`src/rtl/clk_div_pkg.sv`:
```
// Shared constants and helpers for the multi-channel clock divider.
package clk_div_pkg;

  localparam int DIV_MIN = 2;

  // Width of a channel index: clog2 of the channel count, never less than 1.
  function automatic int chan_width(input int n);
    return (n > 1) ? $clog2(n) : 1;
  endfunction

endpackage

```
`src/rtl/clk_div_chan.sv`:
```
// One divider channel: counter, active/pending divisor, registered clock and tick.
module clk_div_chan #(
  parameter int WIDTH       = 8,
  parameter int DEFAULT_DIV = 12
) (
  input  logic             clk_in,
  input  logic             reset,
  input  logic             en,
  input  logic             sync,
  input  logic             wr,
  input  logic [WIDTH-1:0] wr_div,
  output logic             clk_out,
  output logic             tick,
  output logic             pend
);

  logic [WIDTH-1:0] div_reg, cnt_reg, pend_div_reg, cnt_next;
  logic             clk_out_reg, tick_reg, pend_reg;
  logic             last, boundary;
  logic [WIDTH:0]   high_len;

  always_comb begin
    last     = (cnt_reg == div_reg - WIDTH'(1));
    cnt_next = last ? '0 : cnt_reg + WIDTH'(1);
    high_len = ({1'b0, div_reg} + (WIDTH+1)'(1)) >> 1;
    boundary = en && (sync || last);
  end

  always_ff @(posedge clk_in) begin
    if (reset) begin
      div_reg      <= WIDTH'(DEFAULT_DIV);
      cnt_reg      <= WIDTH'(DEFAULT_DIV - 1);
      pend_div_reg <= WIDTH'(DEFAULT_DIV);
      clk_out_reg  <= 1'b0;
      tick_reg     <= 1'b0;
      pend_reg     <= 1'b0;
    end else begin
      if (en) begin
        if (sync) begin
          cnt_reg     <= '0;
          clk_out_reg <= 1'b1;
          tick_reg    <= 1'b1;
        end else begin
          cnt_reg     <= cnt_next;
          clk_out_reg <= ({1'b0, cnt_next} < high_len);
          tick_reg    <= (cnt_next == '0);
        end
      end else begin
        tick_reg <= 1'b0;
      end
      // New divisor only lands on a period boundary; cnt=0 is high for any D.
      if (boundary && pend_reg) begin
        div_reg  <= pend_div_reg;
        pend_reg <= 1'b0;
      end
      // A write coinciding with a boundary is held for the next one.
      if (wr) begin
        pend_div_reg <= wr_div;
        pend_reg     <= 1'b1;
      end
    end
  end

  assign clk_out = clk_out_reg;
  assign tick    = tick_reg;
  assign pend    = pend_reg;

endmodule

```
`src/rtl/clk_div_multi.sv`:
```
// Multi-channel programmable clock divider: write decode, error strobe and
// one clk_div_chan per output.
module clk_div_multi
  import clk_div_pkg::*;
#(
  parameter int CHANNELS    = 2,
  parameter int WIDTH       = 8,
  parameter int DEFAULT_DIV = 12
) (
  input  logic                            clk_in,
  input  logic                            reset,
  input  logic [CHANNELS-1:0]             en,
  input  logic                            sync,
  input  logic                            wr_en,
  input  logic [chan_width(CHANNELS)-1:0] wr_chan,
  input  logic [WIDTH-1:0]                wr_div,
  output logic [CHANNELS-1:0]             clk_out,
  output logic [CHANNELS-1:0]             tick,
  output logic [CHANNELS-1:0]             pend,
  output logic                            err
);

  localparam int CW = chan_width(CHANNELS);

  if (CHANNELS < 1 || CHANNELS > 8) begin : g_bad_channels
    $error("clk_div_multi: CHANNELS must be within 1..8");
  end
  if (DEFAULT_DIV < DIV_MIN || DEFAULT_DIV > (2 ** WIDTH) - 1) begin : g_bad_default
    $error("clk_div_multi: DEFAULT_DIV must be within 2..2^WIDTH-1");
  end

  logic wr_ok;
  logic err_reg;

  assign wr_ok = (wr_div >= WIDTH'(DIV_MIN)) && (32'(wr_chan) < CHANNELS);

  always_ff @(posedge clk_in) begin
    if (reset) begin
      err_reg <= 1'b0;
    end else begin
      err_reg <= wr_en && !wr_ok;
    end
  end

  assign err = err_reg;

  for (genvar gi = 0; gi < CHANNELS; gi++) begin : g_chan
    logic wr;
    assign wr = wr_en && wr_ok && (wr_chan == CW'(gi));

    clk_div_chan #(
      .WIDTH       (WIDTH),
      .DEFAULT_DIV (DEFAULT_DIV)
    ) u_chan (
      .clk_in  (clk_in),
      .reset   (reset),
      .en      (en[gi]),
      .sync    (sync),
      .wr      (wr),
      .wr_div  (wr_div),
      .clk_out (clk_out[gi]),
      .tick    (tick[gi]),
      .pend    (pend[gi])
    );
  end

endmodule

```
`config.mk`:
```
export PLATFORM = ihp-sg13g2
export DESIGN_NAME = clk_div_multi
export DESIGN_NICKNAME = d
export VERILOG_FILES = /design/src/rtl/clk_div_pkg.sv /design/src/rtl/clk_div_chan.sv /design/src/rtl/clk_div_multi.sv
export SDC_FILE = /design/constraint.sdc
export NUM_CORES = 1
export LEC_CHECK = 0
export BUFFER_PORTS_ARGS = -buffer_cell sg13g2_buf_1
export CORE_MARGIN = 20
export CORE_UTILIZATION = 62
export CTS_CLUSTER_SIZE = 7
export DETAILED_ROUTE_END_ITERATION = 6
export PLACE_DENSITY_LB_ADDON = 0.25
export SETUP_SLACK_MARGIN = 0.4
export SLEW_MARGIN = 25
export SYNTH_ARGS = -nofsm -noshare
export SYNTH_HDL_FRONTEND = slang
export SYNTH_SLANG_ARGS = --single-unit
export TNS_END_PERCENT = 100
```
`constraint.sdc`:
```
create_clock -name clk_in -period 2.5 [get_ports clk_in]
set_clock_uncertainty 0.2 [all_clocks]
set_input_delay 0.5 -clock clk_in [delete_from_list [all_inputs] [get_ports clk_in]]
set_output_delay 0.5 -clock clk_in [all_outputs]
set_load 0.01 [all_outputs]
```
# --- After elaboration in Yosys (flattened, before gate mapping) ---
# Index checks and enable logic that the tools add are counted.
word_totals:
  register_bits: 55
  output_inout_bits: 7
op_classes:
  n_addsub: 6
  n_eq_ne: 2
  n_lt_le_gt_ge: 3
  bitwise: 3
  mux: 12
  reduce_logical: 17
ops:
  columns: ["cell", "n"]
  rows:
  - ["two-way mux 8 bit", 4]
  - ["adder 8 x 1 -> 9 bit (second input constant)", 2]
  - ["adder 8 x 1 -> 8 bit (second input constant)", 2]
  - ["equality test 8 bit", 2]
  - ["logical NOT 8 bit", 2]
  - ["< comparator 8 bit", 2]
  - ["subtractor 8 x 1 -> 8 bit (second input constant)", 2]
  - [">= comparator 8 x 2 -> 1 bit (second input constant)", 1]
  - ["logical AND 1 bit", 8]
  - ["two-way mux 1 bit", 8]
  - ["nonzero test 2 bit", 2]
  - ["OR reduction 2 bit", 2]
  - ["NOT 1 bit", 3]
  - ["logical OR 1 bit", 2]
  - ["logical NOT 1 bit", 1]

# --- Logic depth before layout (Yosys ltp) ---
# Gate-level depths: netlist of run 1.
logic_depth:
  word_depth: 7
  ltp_mapped: 12
  depth_no_buf: 8

# --- Modules after synthesis ---
# From an unflattened synthesis of run 1, not the netlist that was laid out.
hier_totals:
  hier_cells: 536
  hier_area_um2: 7696.1
by_module_without_submodules:
  columns: ["mod", "cells_each", "instances", "area_per_inst_um2", "seq_area_each_um2"]
  rows:
  - ["clk_div_chan", 263, 2, 3773.6, 1322.7]
  - ["clk_div_multi", 10, 1, 148.8, 49.0]

# --- Worst setup path after synthesis of run 1 ---
# No wires, ideal clock.
synth_timing:
  path_type: "flip-flop to flip-flop"
  start: "register g_chan[1].u_chan.div_reg[0]"
  end: "register g_chan[1].u_chan.clk_out_reg"
  setup_ns: 0.139
  arrival_time_ns: 1.471
  path_stages_with_launch: 12
  slack_ns: 0.690
  path_buffers: 3
  path_cell_list: "dfrbpq_1 > buf_16 > or4_1 > buf_4 > xnor2_1 > nand3_1 > a221oi_1 > nor2b_2 > buf_8 > a21oi_1 > or3_2 > a221oi_1"
synth_between:
  elab_chain_cells: 5
  elab_cells_between_ends: 6
synth_rtl:
  columns: ["element", "line", "rtl"]
  rows:
  - ["start, declared", "clk_div_chan.sv:17", "logic [WIDTH-1:0] div_reg, cnt_reg, pend_div_reg, cnt_next;"]
  - ["start signal, assigned", "clk_div_chan.sv:31", "div_reg <= WIDTH'(DEFAULT_DIV);"]
  - ["start signal, assigned", "clk_div_chan.sv:53", "div_reg <= pend_div_reg;"]
  - ["subtractor 8 x 1 -> 8 bit", "clk_div_chan.sv:23", "last = (cnt_reg == div_reg - WIDTH'(1));"]
  - ["equality test 8 bit", "clk_div_chan.sv:23", null]
  - ["two-way mux 8 bit", "clk_div_chan.sv:24", "cnt_next = last ? '0 : cnt_reg + WIDTH'(1);"]
  - ["< comparator 8 bit *", "clk_div_chan.sv:45", "clk_out_reg <= ({1'b0, cnt_next} < high_len);"]
  - ["two-way mux 1 bit *", "clk_div_chan.sv:39", "if (sync) begin"]
  - ["end signal, assigned", "clk_div_chan.sv:45", null]
  - ["end, declared", "clk_div_chan.sv:18", "logic clk_out_reg, tick_reg, pend_reg;"]
# Every way passes the cells marked *; elsewhere a longest branch is shown, timed or not.
# A chain may end at the register's enable or synchronous reset.

# --- Final worst setup path of run 1 ---
layout_timing:
  start: "register g_chan[1].u_chan.div_reg[3]"
  end: "register g_chan[1].u_chan.div_reg[2]"
layout_between:
  elab_chain_cells: 5
layout_rtl:
  columns: ["element", "line", "rtl"]
  rows:
  - ["subtractor 8 x 1 -> 8 bit", "clk_div_chan.sv:23", null]
  - ["equality test 8 bit", "clk_div_chan.sv:23", null]
  - ["logical OR 1 bit", "clk_div_chan.sv:26", "boundary = en && (sync || last);"]
  - ["logical AND 1 bit", "clk_div_chan.sv:26", null]
  - ["logical AND 1 bit", "clk_div_chan.sv:52", "if (boundary && pend_reg) begin"]
# No other way between the ends.

==> impl_metrics.csv, run 1 <==
group,metric,value,unit
status,status,"finished, final reports clean",
synth,synth_ff_type,"dfrbpq_1",
global_route,track_usage,7.85,%
finish,finalInstanceArea,7910,sq um
synth,synth_cell_type_count,41,
clocking,cts.clk_slew.worst_paths,0.05,ns
sta,timing.final.ws_setup,0.473,ns
synth,ys_warn_count,1,
clocking,h-tree-depth,3,
global_route,grt_busiest_layer,"Metal2",
global_route,grt_use_metal2,19.5,%
placement,post_dp_cell_area,7690,sq um
finish,instances_no_fill,604,
synth,synth.area.top_cells,"dfrbpq_1 35%, nand2_1 5.2%, a21oi_1 4.9%",
placement,dp_hpwl,10.1,mm
clocking,numCtsBuffers,9,
sta,drv_fanout,0,
power,power_density,225,nW/um^2
sta,max_slew_margin,88.1,%
setup_path,cp_max_fo,8,
global_route,grt_pass1_vias,3660,
global_route,grt_remaining_overflow,0,
global_route,grt_max_degree,9,
sta,worst_pin_slew,0.298,ns
sta,fin_hold_ws,0.0980,ns
placement,port_buffers,21,
clocking,clockBufferDepth,2,
hold_path,worstHoldPathType,"flip-flop to flip-flop",
synth,yosys.area.top_type_share,35.5,%
floorplan,die_area,22700,sq um
sta,min_period,2.03,ns
finish,final_nets,620,
clocking,clkLatencyLatePin,0.23,ns
clocking,cts_tree,"done",
floorplan,die_y,151,microns
setup_path,cp-end-kind,"flip-flop",
setup_path,crit_type,"flip-flop to flip-flop",
sta,rsz0062_at_grt,"yes",
routing,ant_nets,0,
finish,n_antenna_cell,0,
sta,setup_viol,0,
floorplan,taps,0,
global_route,antenna_found_initial,0,
sta,tns,0,ns
routing,wl_metal4,468,microns
finish,drive_gt1_share,7.45,%
synth,ys_ff_latch,55,
synth,yosys.area.top_type,"dfrbpq_1",
routing,drc,0,
setup_path,cp.arrival,1.93,ns
floorplan,io_pins,22,
placement,place_inst,587,
placement,pre_cts_ws,0.467,ns
floorplan,start_util,65.0,%
floorplan,core-area,11700,sq um
placement,routabilityCongestion,0.527,
sta,post-route-period-util,81.1,%
routing,drtIter0Drc,267,
sta,slew_violations,0,
synth,syn_area_per_cell,14.2,sq um
finish,syn_to_final_growth,4.06,%
routing,wl_metal3,5.85,mm
global_route,grt_pass1_wl,20.9,mm
power,p_leak,0.261,uW
setup_path,critPathRequiredTime,2.41,ns
synth,ys_seq_area_share,35.5,%
power,irDropWorstVdd,0.00325,V
sta,fmax,493,MHz
routing,routedLengthmetal2,6.50,mm
global_route,use_metal4,0,%
routing,wirelength,12.8,mm
sta,final_hold_viol_count,0,
clocking,clkSinkCount,55,
setup_path,cp-start-kind,"flip-flop",
floorplan,die_x,151,microns
clocking,clockRootBuffer,"buf_4",
synth,synthCells,534,
routing,dr.pass1.iters,4,
synth,synth_area,7600,sq um
routing,vias,3691,
floorplan,row_count,28,
routing,vias_per_cell,6.11,
routing,drt-wirelength-per-cell,21.2,microns
global_route,use_metal3,12.7,%
finish,fillers,626,
run,cap_violations,0,
-- worst max-delay path, cell delays in order (launching register included) --
cell,delay [ns]
dfrbpq_1,0.25
or4_1,0.25
buf_1,0.10
nor3_2,0.08
o21ai_1,0.07
a221oi_1,0.24
nor2b_2,0.19
o21ai_1,0.12
buf_1,0.18
o21ai_1,0.12
nand3_1,0.10
-- cell type report --
class                   instances  area [sq um]  area share [%]
repair buffers                 67           501            6.33
inverters                      20           111            1.40
multi-input cells             397          4060            51.4
tie cells                      55           399            5.05
flip-flops and latches         55          2690            34.1
clock inverters                 1          5.44          0.0689
clock buffers                   9           131            1.65
-- routing by layer --
layer,vias up,share of wire [%]
Metal3,93,46
Metal5,-,0
Metal4,0,3.7
Metal2,1636,51
Metal1,1962,-
-- path summary, 6_finish.rpt --
path | from | end | cells after the start | slack [ns]
worst max register to register | g_chan[1].u_chan.div_reg[3] | g_chan[1].u_chan.div_reg[2] | 10 | 0.47
worst max-delay path | g_chan[1].u_chan.div_reg[3] | g_chan[1].u_chan.div_reg[2] | 10 | 0.47
worst min register to register | g_chan[0].u_chan.pend_div_reg[4] | g_chan[0].u_chan.div_reg[4] | 2 | 0.1
worst min-delay path | g_chan[0].u_chan.pend_div_reg[4] | g_chan[0].u_chan.div_reg[4] | 2 | 0.1
-- per-stage QoR --
| step | utilization [%] | total power [uW] |
|---|---|---|
| floorplan | - | 1430 |
| global placement | 65.8 | 1460 |
| detailed placement | 65.8 | 1470 |
| CTS | 66.9 | 1780 |
| global route | 67.7 | 1840 |
| finish | 67.7 | 1780 |
-- where the power goes --
group	total, uW	internal [uW]	switching [uW]
Combinational	235	90.5	144
Sequential	1220	1210	18.9
Clock	318	134	184
-- Yosys cell counts (2+ instances only) --
master	instances
dfrbpq_1	55
nand2_1	54
a21oi_1	41
o21ai_1	39
nand3_1	37
nor2_1	37
buf_1	25
xnor2_1	24
nor3_1	22
inv_1	19
a221oi_1	17
buf_2	16
and2_1	12
nor2b_1	12
buf_8	10
a22oi_1	9
buf_4	9
xor2_1	9
a21o_1	8
nor4_1	8
a21oi_2	7
nand2_2	7
mux2_1	6
nand2b_1	6
or2_1	6
nand3b_1	5
or4_1	5
and3_1	4
nand4_1	4
and4_1	3
nor3_2	3
or3_1	3
nor2_2	2
nor4_2	2
or3_2	2
-- timing repair --
action / CTS / global route
gates resized for setup: 0 / 5
hold buffers: 0 / 0
setup buffers: 0 / 7
setup endpoints to repair: 0 / 18
-- cell families (layout without fill, tap and decap cells) --
family	count (synthesis)	count (layout)	share of synthesized area, %
xor gates and xnor gates	33	33	6.31
other	1	55	0.0955
buffers and inverters	81	97	11.2
DFF	55	55	35.5
and+or+nand+nor	237	237	28.8
muxes	6	6	1.43
AOI/OAI and AO/OA	121	121	16.8
-- layout by cell type, fill, tap and decap left out, drive strengths merged --
master  Yosys  layout
buf        61      76
tiehi       1      55
and3        4       4
nand2b      7       7
or4         5       5
a21o        8       8
nor3       25      25
a22oi       9       9
a21oi      48      48
nand2      61      61
nand3b      5       5
xor2        9       9
nand4       4       4
or3         5       5
a221oi     17      17
nor4       10      10
nor2       39      39
or2         6       6
inv        20      21
nor2b      13      13
mux2        6       6
nand3      37      37
and4        4       4
o21ai      39      39
xnor2      24      24
dfrbpq     55      55
and2       12      12
Note: power is estimated with default switching activity, not from simulation.
==> run 2: changes to the inputs <==
==> constraint.sdc (replaced) <==
create_clock -name clk_in -period 2 [get_ports clk_in]
set_clock_uncertainty 0.2 [all_clocks]
set_input_delay 0.4 -clock clk_in [delete_from_list [all_inputs] [get_ports clk_in]]
set_output_delay 0.4 -clock clk_in [all_outputs]
set_load 0.01 [all_outputs]
==> impl_metrics.csv, run 2 (synthesized netlist as in run 1, its figures left out) <==
group,metric,value,unit
power,irDropWorstVdd,0.00416,V
global_route,grt_max_degree,9,
sta,worst_pin_slew,0.236,ns
run,cap_violations,0,
routing,drc,0,
clocking,clockRootBuffer,"buf_4",
sta,post-route-period-util,93.9,%
routing,vias,4017,
status,status,"finished, final reports clean",
floorplan,taps,0,
clocking,cts_tree,"done",
global_route,grt_pass1_wl,22.6,mm
routing,ant_nets,0,
routing,wirelength,14.2,mm
finish,final_nets,663,
floorplan,start_util,65.0,%
global_route,grt_remaining_overflow,0,
placement,dp_hpwl,10.3,mm
floorplan,die_y,151,microns
setup_path,cp-start-kind,"flip-flop",
setup_path,cp_max_fo,5,
clocking,h-tree-depth,3,
sta,timing.final.ws_setup,0.122,ns
sta,max_slew_margin,90.6,%
sta,final_hold_viol_count,0,
global_route,track_usage,8.52,%
finish,fillers,599,
setup_path,cp.arrival,1.80,ns
clocking,cts.clk_slew.worst_paths,0.05,ns
sta,drv_fanout,0,
floorplan,die_x,151,microns
routing,vias_per_cell,6.15,
finish,final_common_cell,"buf_1",
sta,tns,0,ns
floorplan,row_count,28,
finish,n_antenna_cell,0,
clocking,cts.hold.buffers_added,0,
placement,routabilityCongestion,0.514,
placement,port_buffers,21,
routing,drtIter0Drc,336,
setup_path,r2r_setup_slack,0.12,ns
hold_path,worstHoldPathType,"flip-flop to flip-flop",
setup_path,crit_type,"flip-flop to flip-flop",
clocking,clkLatencyLatePin,0.24,ns
setup_path,critPathRequiredTime,1.92,ns
global_route,grt_pass1_vias,3908,
setup_path,cp-end-kind,"flip-flop",
routing,drt-wirelength-per-cell,21.7,microns
clocking,clkSinkCount,55,
global_route,antenna_found_initial,0,
sta,fmax,532,MHz
placement,pre_cts_ws,0.0972,ns
sta,slew_violations,0,
finish,syn_to_final_growth,11.9,%
clocking,clockBufferDepth,2,
floorplan,core-area,11700,sq um
finish,final_util,72.8,%
finish,drive_gt1_share,14.9,%
routing,dr.pass1.iters,5,
sta,rsz0062_at_grt,"yes",
sta,setup_viol,0,
power,power_density,274,nW/um^2
floorplan,io_pins,22,
finish,layout_common_cells,"97 x buf_1, 55 x tiehi, 48 x nand2_1, 43 x dfrbpq_1, 39 x o21ai_1",
clocking,numCtsBuffers,9,
floorplan,die_area,22700,sq um
sta,min_period,1.88,ns
power,p_leak,0.232,uW
-- run 2: area by class of cell --
cell class / count / area (sq um) / area share (%)
clock buffer: 15 / 174 / 2.05
multi-input combinational: 397 / 4190 / 49.3
clock inverter: 1 / 5.44 / 0.0640
sequential: 55 / 2720 / 31.9
tie: 55 / 399 / 4.69
timing repair buffer: 110 / 907 / 10.7
inverter: 20 / 111 / 1.30
-- run 2: what timing repair did --
action | CTS | global route
setup endpoints to repair | 36 | 38
pin swaps | 38 | 17
setup buffers | 30 | 10
gates resized for setup | 30 | 18
-- run 2: critical path, stage by stage, from the launching register on --
cell and delay [ns]:
dfrbpq_2 0.20, or4_1 0.28, nor3_2 0.14, xnor2_1 0.10
a221oi_1 0.22, nor2b_2 0.11, o21ai_1 0.17, buf_1 0.12
buf_1 0.08, o21ai_1 0.07, a21oi_1 0.07
-- run 2: per-stage QoR --
stage	total power [uW]	area [sq um]	hold slack (ns)	instances
finish	2330	8500	0.103	653
global route	2420	8500	0.123	653
CTS	2310	8330	0.105	643
detailed placement	1840	7800	0.0854	597
global placement	1830	7800	0.0814	597
floorplan	1800	8090	0.0751	588
-- run 2: path summary, 6_finish.rpt --
| path | end | depth (start not counted) | from |
|---|---|---|---|
| max | g_chan[1].u_chan.div_reg[5] | 10 | g_chan[1].u_chan.div_reg[1] |
| min reg2reg | g_chan[1].u_chan.div_reg[7] | 2 | g_chan[1].u_chan.pend_div_reg[7] |
| max reg2reg | g_chan[1].u_chan.div_reg[5] | 10 | g_chan[1].u_chan.div_reg[1] |
| min | g_chan[1].u_chan.div_reg[7] | 2 | g_chan[1].u_chan.pend_div_reg[7] |
-- run 2: power breakdown --
group / switching [uW] / internal (uW)
combinational: 196 / 155
sequential: 26.0 / 1510
clock: 242 / 201
total: 464 / 1870
-- run 2: per-layer routing --
metal / wire length [microns] / vias to the layer above / GRT usage, %
Metal2: 7270 / 1794 / 21.9
Metal1: - / 2062 / -
Metal4: 919 / 0 / 0.186
Metal3: 5980 / 161 / 13.0
Metal5: 0 / - / 0
==> run 3: changes to the inputs <==
--- a/config.mk
+++ b/config.mk
@@ -7,9 +7,10 @@
 export LEC_CHECK = 0
 export BUFFER_PORTS_ARGS = -buffer_cell sg13g2_buf_1
 export CORE_MARGIN = 20
-export CORE_UTILIZATION = 62
+export CORE_UTILIZATION = 42
 export CTS_CLUSTER_SIZE = 7
 export DETAILED_ROUTE_END_ITERATION = 6
+export GPL_TIMING_DRIVEN = 0
 export PLACE_DENSITY_LB_ADDON = 0.25
 export SETUP_SLACK_MARGIN = 0.4
 export SLEW_MARGIN = 25
==> impl_metrics.csv, run 3 (synthesized netlist as in run 1, its figures left out) <==
group,metric,value,unit
floorplan,die_y,174,microns
routing,drc,0,
sta,timing.final.ws_setup,-0.174,ns
clocking,clockBufferDepth,2,
finish,drive_gt1_share,18.0,%
floorplan,io_pins,22,
routing,dr.pass1.iters,4,
setup_path,path_common_cell,"buf_8",
placement,pre_cts_ws,-0.491,ns
finish,n_antenna_cell,0,
clocking,cts.hold.buffers_added,0,
status,status,"finished with violations",
sta,fmax,460,MHz
finish,instances_no_fill,706,
sta,drv_fanout,0,
sta,fin_hold_ws,0.0919,ns
placement,routabilityCongestion,0.504,
sta,slew_violations,0,
clocking,clkSinkCount,55,
global_route,antenna_found_initial,0,
sta,post-route-period-util,109,%
power,power_density,256,nW/um^2
hold_path,worstHoldPathType,"flip-flop to flip-flop",
setup_path,critPathRequiredTime,1.90,ns
routing,vias_per_cell,5.85,
power,p_leak,0.539,uW
floorplan,die_x,174,microns
finish,final_nets,716,
placement,port_buffers,16,
setup_path,cp_cell_sequence,"buf_8 > buf_16 > or4_1 > buf_8 > nor3_2 > o21ai_1 > a221oi_1 > nor2b_2 > buf_8 > buf_16 > buf_1 > a21oi_1 > or3_2 > a221oi_1",
placement,post_dp_cell_area,8460,sq um
clocking,cts_tree,"done",
run,cap_violations,0,
floorplan,core-area,17200,sq um
hold_path,whs_path_depth,2,
setup_path,cp_max_fo,6,
setup_path,cp-end-kind,"flip-flop",
setup_path,crit_type,"flip-flop to flip-flop",
clocking,numCtsBuffers,9,
placement,dp_hpwl,11.2,mm
sta,final_hold_viol_count,0,
setup_path,cp.arrival,2.07,ns
global_route,grt_pass1_wl,24.4,mm
clocking,clockRootBuffer,"buf_4",
finish,final_common_cell,"buf_1",
setup_path,max_stage_delay,0.24,ns
global_route,grt_pass1_vias,4165,
global_route,grt_remaining_overflow,0,
floorplan,row_count,34,
finish,layout_common_cells,"105 x buf_1, 55 x tiehi, 49 x nand2_1, 48 x dfrbpq_1, 39 x o21ai_1",
finish,final_util,54.9,%
floorplan,taps,0,
setup_path,worst_r2r_path_depth,14,
placement,place_inst,638,
sta,max_slew_margin,89.1,%
setup_path,cp-start-kind,"flip-flop",
finish,syn_to_final_growth,24.3,%
routing,wirelength,14.9,mm
global_route,track_usage,6.68,%
setup_path,crit_slowest_cell,"a221oi_1",
sta,rsz0062_at_grt,"yes",
finish,finalInstanceArea,9450,sq um
routing,drt-wirelength-per-cell,21.2,microns
routing,vias,4131,
floorplan,die_area,30400,sq um
routing,drtIter0Drc,270,
clocking,clkLatencyLatePin,0.24,ns
clocking,cts.clk_slew.worst_paths,0.06,ns
sta,setup_viol,18,
routing,ant_nets,0,
global_route,grt_max_degree,9,
clocking,h-tree-depth,3,
sta,worst_pin_slew,0.273,ns
power,irDropWorstVdd,0.00362,V
floorplan,start_util,44.1,%
sta,min_period,2.17,ns
status,failed_checks,"negative setup slack",
run 3: cell types whose count changed in the layout (fill, tap and decap cells not counted), sizes merged:
cell	delta
buf	+53
run 3: path summary, 6_finish.rpt:
path	startpoint	end	slack (ns)
max reg2reg	g_chan[1].u_chan.div_reg[2]	g_chan[1].u_chan.clk_out	-0.17
min	g_chan[0].u_chan.pend_div_reg[5]	g_chan[0].u_chan.div_reg[5]	0.09
max	g_chan[1].u_chan.div_reg[2]	g_chan[1].u_chan.clk_out	-0.17
min reg2reg	g_chan[0].u_chan.pend_div_reg[5]	g_chan[0].u_chan.div_reg[5]	0.09
run 3: repair_timing:
action	CTS	global route
resized for setup	52	14
setup buffers	41	11
pin swaps	35	18
endpoints found under the setup margin	38	38
run 3: critical path, delay by kind of cell (launching register included):
family | cells | cell delay, ns
and+or+nand+nor | 4 | 0.64
AOI/OAI and AO/OA | 4 | 0.50
buffers and inverters | 6 | 0.49
DFF | 1 | 0.19
run 3: cell type report:
| type | instances | area, sq um |
|---|---|---|
| fillers | 979 | 7770 |
| multi-input cells | 397 | 4160 |
| plain buffers | 61 | 813 |
| clock buffers | 15 | 174 |
| repair buffers | 102 | 1080 |
| tie cells | 55 | 399 |
| clock inverters | 1 | 5.44 |
| flip-flops and latches | 55 | 2710 |
| inverters | 20 | 111 |
run 3: through the flow:
| step | setup TNS, ns | power (uW) |
|---|---|---|
| 2_1_floorplan | 0 | 1800 |
| 3_3_place_gp | 0 | 1870 |
| 3_5_place_dp | -5.09 | 1890 |
| 4_1_cts | -2.06 | 2400 |
| 5_1_grt | -4.73 | 2510 |
| 6_report | -2.14 | 2410 |
run 3: per-layer routing:
| layer | GRT usage (%) | wire length, microns | vias to the layer above | share of wire [%] |
|---|---|---|---|---|
| Metal5 | 0 | 0 | - | 0 |
| Metal4 | 0.0737 | 491 | 0 | 3.3 |
| Metal3 | 10.9 | 6810 | 127 | 46 |
| Metal2 | 16.4 | 7640 | 1831 | 51 |
| Metal1 | - | - | 2173 | - |
run 3: where the power goes:
part           switching [uW]  internal (uW)  total, uW
sequential               14.0           1510       1520
combinational             223            216        439
clock                     253            201        455
